--- config.mk ---
export PLATFORM = ihp-sg13g2
export DESIGN_NAME = cla_mp_adder
export DESIGN_NICKNAME = d
export VERILOG_FILES = /design/src/rtl/cla_mp_adder_pkg.sv /design/src/rtl/cla_mp_adder_cla128bits.sv /design/src/rtl/cla_mp_adder.sv
export SDC_FILE = /design/constraint.sdc
export NUM_CORES = 2
export LEC_CHECK = 0
export BUFFER_PORTS_ARGS = -buffer_cell sg13g2_buf_2
export CORE_UTILIZATION = 55
export CTS_CLUSTER_DIAMETER = 100
export DETAILED_ROUTE_END_ITERATION = 10
export PLACE_DENSITY = 0.82
export SLEW_MARGIN = 25
export SYNTH_ARGS = -nofsm -noshare
export SYNTH_HDL_FRONTEND = slang
export SYNTH_HIERARCHICAL = 1
export SYNTH_SLANG_ARGS = --single-unit
--- constraint.sdc ---
create_clock -name clk -period 4.21 [get_ports clk]
set_input_delay 0.842 -clock clk [delete_from_list [all_inputs] [get_ports clk]]
set_output_delay 0.842 -clock clk [all_outputs]
set_load 0.05 [all_outputs]
--- src/rtl/cla_mp_adder_pkg.sv ---
// Shared definitions for the multi-precision CLA adder: sizing defaults,
// controller states and the 4-bit lookahead helpers used by the slice adder.
package cla_mp_adder_pkg;

    localparam int W_DEF     = 128;
    localparam int BEATS_DEF = 4;
    localparam int N_DEF     = W_DEF * BEATS_DEF;
    localparam int KW_DEF    = $clog2(BEATS_DEF);

    typedef enum logic [1:0] {
        IDLE = 2'd0,
        RUN  = 2'd1,
        DONE = 2'd2
    } state_t;

    // Carries into each of four lookahead elements, element 0 receives ci.
    function automatic logic [3:0] la_carries(input logic [3:0] g,
                                              input logic [3:0] p,
                                              input logic       ci);
        logic [3:0] c;
        c[0] = ci;
        c[1] = g[0] | (p[0] & ci);
        c[2] = g[1] | (p[1] & g[0]) | (p[1] & p[0] & ci);
        c[3] = g[2] | (p[2] & g[1]) | (p[2] & p[1] & g[0])
             | (p[2] & p[1] & p[0] & ci);
        return c;
    endfunction

    function automatic logic group_g(input logic [3:0] g, input logic [3:0] p);
        return g[3] | (p[3] & g[2]) | (p[3] & p[2] & g[1])
             | (p[3] & p[2] & p[1] & g[0]);
    endfunction

    function automatic logic group_p(input logic [3:0] p);
        return &p;
    endfunction

endpackage

--- src/rtl/cla_mp_adder_cla128bits.sv ---
// 128-bit carry-lookahead adder built as a three-level tree of 4-way
// lookahead units (4-bit blocks, 16-bit groups, 64-bit sections).
module cla128bits
    import cla_mp_adder_pkg::*;
(
    input  logic         cin,
    input  logic [127:0] a,
    input  logic [127:0] b,
    output logic [127:0] s,
    output logic         cout,
    output logic         gen,
    output logic         prop
);

    logic [127:0] g;
    logic [127:0] p;
    logic [127:0] c;
    logic [31:0]  g1;
    logic [31:0]  p1;
    logic [31:0]  c1;
    logic [7:0]   g2;
    logic [7:0]   p2;
    logic [7:0]   c2;
    logic [1:0]   g3;
    logic [1:0]   p3;
    logic [1:0]   c3;

    assign g = a & b;
    assign p = a ^ b;

    // Upward sweep: generate/propagate summaries per level.
    for (genvar gi = 0; gi < 32; gi++) begin : g_lvl1
        assign g1[gi] = group_g(g[gi*4 +: 4], p[gi*4 +: 4]);
        assign p1[gi] = group_p(p[gi*4 +: 4]);
    end

    for (genvar gi = 0; gi < 8; gi++) begin : g_lvl2
        assign g2[gi] = group_g(g1[gi*4 +: 4], p1[gi*4 +: 4]);
        assign p2[gi] = group_p(p1[gi*4 +: 4]);
    end

    for (genvar gi = 0; gi < 2; gi++) begin : g_lvl3
        assign g3[gi] = group_g(g2[gi*4 +: 4], p2[gi*4 +: 4]);
        assign p3[gi] = group_p(p2[gi*4 +: 4]);
    end

    assign gen  = g3[1] | (p3[1] & g3[0]);
    assign prop = p3[1] & p3[0];
    assign cout = gen | (prop & cin);

    // Downward sweep: distribute carries back to every bit.
    assign c3[0] = cin;
    assign c3[1] = g3[0] | (p3[0] & cin);

    for (genvar gi = 0; gi < 2; gi++) begin : g_c2
        assign c2[gi*4 +: 4] = la_carries(g2[gi*4 +: 4], p2[gi*4 +: 4], c3[gi]);
    end

    for (genvar gi = 0; gi < 8; gi++) begin : g_c1
        assign c1[gi*4 +: 4] = la_carries(g1[gi*4 +: 4], p1[gi*4 +: 4], c2[gi]);
    end

    for (genvar gi = 0; gi < 32; gi++) begin : g_c0
        assign c[gi*4 +: 4] = la_carries(g[gi*4 +: 4], p[gi*4 +: 4], c1[gi]);
    end

    assign s = p ^ c;

endmodule

--- src/rtl/cla_mp_adder.sv ---
// Multi-precision add/subtract: one 128-bit CLA slice is reused for BEATS
// cycles, carrying between slices through a register.
module cla_mp_adder
    import cla_mp_adder_pkg::*;
#(
    parameter  int W     = W_DEF,
    parameter  int BEATS = BEATS_DEF,
    localparam int N     = W * BEATS
) (
    input  logic         clk,
    input  logic         rst_n,
    input  logic         in_valid,
    output logic         in_ready,
    input  logic         sub,
    input  logic         cin,
    input  logic [N-1:0] a,
    input  logic [N-1:0] b,
    output logic         out_valid,
    input  logic         out_ready,
    output logic [N-1:0] s,
    output logic         cout,
    output logic         ovf
);

    localparam int KW = (BEATS > 1) ? $clog2(BEATS) : 1;

    state_t         state_reg;
    state_t         state_next;
    logic [KW-1:0]  k_reg;
    logic           carry_reg;
    logic [N-1:0]   a_reg;
    logic [N-1:0]   b_reg;
    logic [N-1:0]   s_reg;
    logic           cout_reg;
    logic           ovf_reg;

    logic [W-1:0]   a_slices [BEATS];
    logic [W-1:0]   b_slices [BEATS];
    logic [W-1:0]   a_slice;
    logic [W-1:0]   b_slice;
    logic [W-1:0]   slice_sum;
    logic           slice_cout;
    logic           slice_gen_unused;
    logic           slice_prop_unused;
    logic           last_beat;

    for (genvar gi = 0; gi < BEATS; gi++) begin : g_slice
        assign a_slices[gi] = a_reg[gi*W +: W];
        assign b_slices[gi] = b_reg[gi*W +: W];
    end

    assign a_slice   = a_slices[k_reg];
    assign b_slice   = b_slices[k_reg];
    assign last_beat = (k_reg == KW'(BEATS - 1));

    cla128bits u_cla (
        .cin  (carry_reg),
        .a    (a_slice),
        .b    (b_slice),
        .s    (slice_sum),
        .cout (slice_cout),
        .gen  (slice_gen_unused),
        .prop (slice_prop_unused)
    );

    always_comb begin
        state_next = state_reg;
        in_ready   = 1'b0;
        out_valid  = 1'b0;
        case (state_reg)
            IDLE: begin
                in_ready = 1'b1;
                if (in_valid) state_next = RUN;
            end
            RUN: begin
                if (last_beat) state_next = DONE;
            end
            DONE: begin
                out_valid = 1'b1;
                if (out_ready) state_next = IDLE;
            end
            default: state_next = IDLE;
        endcase
    end

    always_ff @(posedge clk) begin
        if (!rst_n) begin
            state_reg <= IDLE;
            k_reg     <= '0;
            carry_reg <= 1'b0;
            a_reg     <= '0;
            b_reg     <= '0;
            s_reg     <= '0;
            cout_reg  <= 1'b0;
            ovf_reg   <= 1'b0;
        end else begin
            state_reg <= state_next;
            case (state_reg)
                IDLE: begin
                    if (in_valid) begin
                        // Subtraction is a + ~b + 1, so B is inverted once here.
                        a_reg     <= a;
                        b_reg     <= b ^ {N{sub}};
                        carry_reg <= sub ? 1'b1 : cin;
                        k_reg     <= '0;
                    end
                end
                RUN: begin
                    s_reg[k_reg*W +: W] <= slice_sum;
                    carry_reg           <= slice_cout;
                    k_reg               <= k_reg + 1'b1;
                    if (last_beat) begin
                        cout_reg <= slice_cout;
                        ovf_reg  <= (a_reg[N-1] == b_reg[N-1])
                                  & (slice_sum[W-1] != a_reg[N-1]);
                    end
                end
                default: ;
            endcase
        end
    end

    assign s    = s_reg;
    assign cout = cout_reg;
    assign ovf  = ovf_reg;

endmodule

==> summary.json <==
{
  "drc": {"value": 0},
  "clock_tree_root_driver_cell": {"value": "sg13g2_buf_16"},
  "metal3RoutedLength": {"value": 195000, "unit": "um"},
  "grt_start_max_net_pins": {"value": 17},
  "dp.cells": {"value": 10600},
  "fin_nets": {"value": 11900},
  "timing.setup.tns": {"value": 0, "unit": "ns"},
  "worst_skew_pair_latency": {"value": 0.45, "unit": "ns"},
  "layout-area-overhead-vs-synth": {"value": 24.0, "unit": "%"},
  "ant_nets": {"value": 0},
  "outcome": {"value": "finished, violations left"},
  "critical_path.top_delay_family": {"value": "compound AO/OA/AOI/OAI gates"},
  "timing.critical_path.slowest_cell_delay": {"value": 0.39, "unit": "ns"},
  "max-cap-violations": {"value": 0},
  "mostFrequentLayoutCell": {"value": "sg13g2_buf_2"},
  "post_layout_nonfiller_instances": {"value": 10900},
  "cp_cell_sequence": {"value": "buf_8, buf_4, buf_4, buf_2, mux4_1, a221oi_1, or4_1, a21oi_1, or4_2, a221oi_1, nand4_1, buf_4, nand3_1, nand3_1, a21o_1, a21o_1, a21oi_1, xor2_1, nand2_2, o21ai_1"},
  "crit_arrival": {"value": 4.34, "unit": "ns"},
  "numCtsBuffers": {"value": 243},
  "rrSetupSlack": {"value": 0.15, "unit": "ns"},
  "net_switching_component_of_the_power": {"value": 7.33, "unit": "mW"},
  "comb_power_share": {"value": 11.7, "unit": "%"},
  "wl_per_cell": {"value": 40.3, "unit": "um"},
  "drv_fanout": {"value": 1},
  "clockBufferDepth": {"value": 4},
  "crit_path_start_kind": {"value": "flip-flop"},
  "num_antenna_cells": {"value": 0},
  "cp.required": {"value": 4.49, "unit": "ns"},
  "clkSlewWorstSetupHoldPaths": {"value": 0.02, "unit": "ns"},
  "violated_checks": {"value": "max-fanout violations"},
  "post-route-min-period": {"value": 4.06, "unit": "ns"},
  "worst-r2r-cell-count": {"value": 20},
  "worst_ir_drop_vdd": {"value": 0.00484, "unit": "V"},
  "layout_worst_path_cycle_share": {"value": 96.4, "unit": "%"},
  "worstPathMaxFanout": {"value": 8},
  "timing.final.ws_setup": {"value": 0.150, "unit": "ns"},
  "critPathBufInv": {"value": 5},
  "p_int": {"value": 31.4, "unit": "mW"},
  "rows": {"value": 138},
  "crit_slowest_cell": {"value": "sg13g2_or4_2"},
  "number_of_global_route_vias_before_repair": {"value": 66600},
  "clock_net_sink_count": {"value": 1543},
  "detail_route.vias_per_cell": {"value": 6.13},
  "die-height": {"value": 561, "unit": "um"},
  "yosysWarningCount": {"value": 4},
  "fillCellCount": {"value": 11900},
  "grt_setup_unrepaired": {"value": "yes"},
  "min_path_cells": {"value": 2},
  "synth_cells": {"value": 7226},
  "tritoncts": {"value": "built"},
  "finalWirelength": {"value": 438000, "unit": "um"},
  "core_region_area": {"value": 0.274, "unit": "mm2"},
  "multi_input_area": {"value": 0.0694, "unit": "mm2"},
  "syn_avg_cell_area": {"value": 21.1, "unit": "um2"},
  "worstSetupEndpointType": {"value": "flip-flop"},
  "gp_routability_congestion": {"value": 0.676},
  "power_frac_clock": {"value": 33.7, "unit": "%"},
  "setup_viol": {"value": 0},
  "syn_area": {"value": 0.152, "unit": "mm2"},
  "initialDrtViolationCount": {"value": 5313},
  "ioPinCount": {"value": 1546},
  "path_common_cell": {"value": "sg13g2_buf_4"},
  "relSlewSlack": {"value": 53.5, "unit": "%"},
  "kind_of_critical_path": {"value": "flip-flop to flip-flop"},
  "antenna_found_initial": {"value": 2},
  "drt-metal2-wl": {"value": 213000, "unit": "um"},
  "max_freq": {"value": 246, "unit": "MHz"},
  "critPathLaunch": {"value": "k_reg[0]"},
  "holdWs": {"value": 0.288, "unit": "ns"},
  "switching_share_of_total_power": {"value": 18.9, "unit": "%"},
  "cellLeakagePower": {"value": 6760, "unit": "nW"},
  "floorplan.tapcells": {"value": 0},
  "worst_hold_startpoint": {"value": "s[59]"},
  "die_width": {"value": 561, "unit": "um"},
  "gr-total-overflow": {"value": 0},
  "hp-class": {"value": "flip-flop to flip-flop"},
  "groute.usage.overall": {"value": 17.0, "unit": "%"},
  "dpl_worst_slack": {"value": -0.323, "unit": "ns"},
  "power.share.sequential": {"value": 54.6, "unit": "%"},
  "drt_pre_antenna_iters": {"value": 5},
  "route.metal4.wl": {"value": 27300, "unit": "um"},
  "dp_hpwl": {"value": 367000, "unit": "um"},
  "drv_slew": {"value": 0},
  "report.power.total": {"value": 38.7, "unit": "mW"},
  "timing_hold_violations_final": {"value": 0},
  "layout_common_cells": {"value": "sg13g2_buf_2, sg13g2_tiehi, sg13g2_dfrbpq_1"},
  "layout.area.seq": {"value": 0.0756, "unit": "mm2"},
  "die_ar": {"value": 0.315, "unit": "mm2"},
  "detailroute.via_count": {"value": 66600},
  "port-buffer-count": {"value": 1545},
  "start_util": {"value": 55.5, "unit": "%"},
  "fin_skew": {"value": 0.0218, "unit": "ns"},
  "drive_above_1_share": {"value": 17.9, "unit": "%"},
  "crit_cells": {"value": 20},
  "timing_worst_slew_pin_value": {"value": 1.17, "unit": "ns"},
  "grt_first_pass_wirelength": {"value": 597000, "unit": "um"},
  "htree_num_levels": {"value": 5},
  "power.density_cell_area": {"value": 205, "unit": "mW/mm2"},
  "rr_startpoint": {"value": "k_reg[0]"}
}
==> worst min-delay path: stages, from the launching register on <==
cell	delay (ns)
sg13g2_dfrbpq_1	0.17
sg13g2_nand3_1	0.04
sg13g2_o21ai_1	0.04
==> layout make-up <==
type,instances,area share (%)
tie cells,1543,5.93
inverters,71,0.205
clock buffers,246,5.91
flip-flops and latches,1543,40.1
repair buffers,2419,11.1
multi-input cells,5039,36.8
clock inverters,1,0.00577
==> layer usage <==
layer	share of wire, %	GRT usage, %	vias up
Metal4	6.2	1.68	99
Metal2	49	39.7	31500
Metal1	-	-	32100
Metal5	0.68	0.384	-
Metal3	44	27.4	2860
==> final timing paths <==
| check | endpoint |
|---|---|
| hold / removal | s[59] |
| setup reg to reg | s[103] |
| setup / recovery | s[103] |
| hold reg to reg | s[59] |
==> repair_timing <==
action	CTS	global route
gates resized for setup	5	22
setup buffers	7	35
hold buffers	0	0
pin swaps	8	19
setup endpoints to repair	106	142
==> power by group through the flow <==
stage / Sequential [mW] / Clock, mW / Combinational (mW)
global route: 21.2 / 13.5 / 4.80
global placement: 21.3 / 0 / 4.26
detailed placement: 21.3 / 0 / 4.35
floorplan: 21.3 / 0 / 2.91
CTS: 21.1 / 13.0 / 4.41
finish: 21.1 / 13.1 / 4.54
==> per-stage QoR <==
| stage | area (um2) | utilization [%] |
|---|---|---|
| after floorplan | 163000 | - |
| after global placement | 177000 | 64.6 |
| after detailed placement | 177000 | 64.6 |
| after CTS | 188000 | 68.7 |
| after global routing | 189000 | 68.8 |
| final | 189000 | 68.8 |
Power figures use the tool's default switching activity.
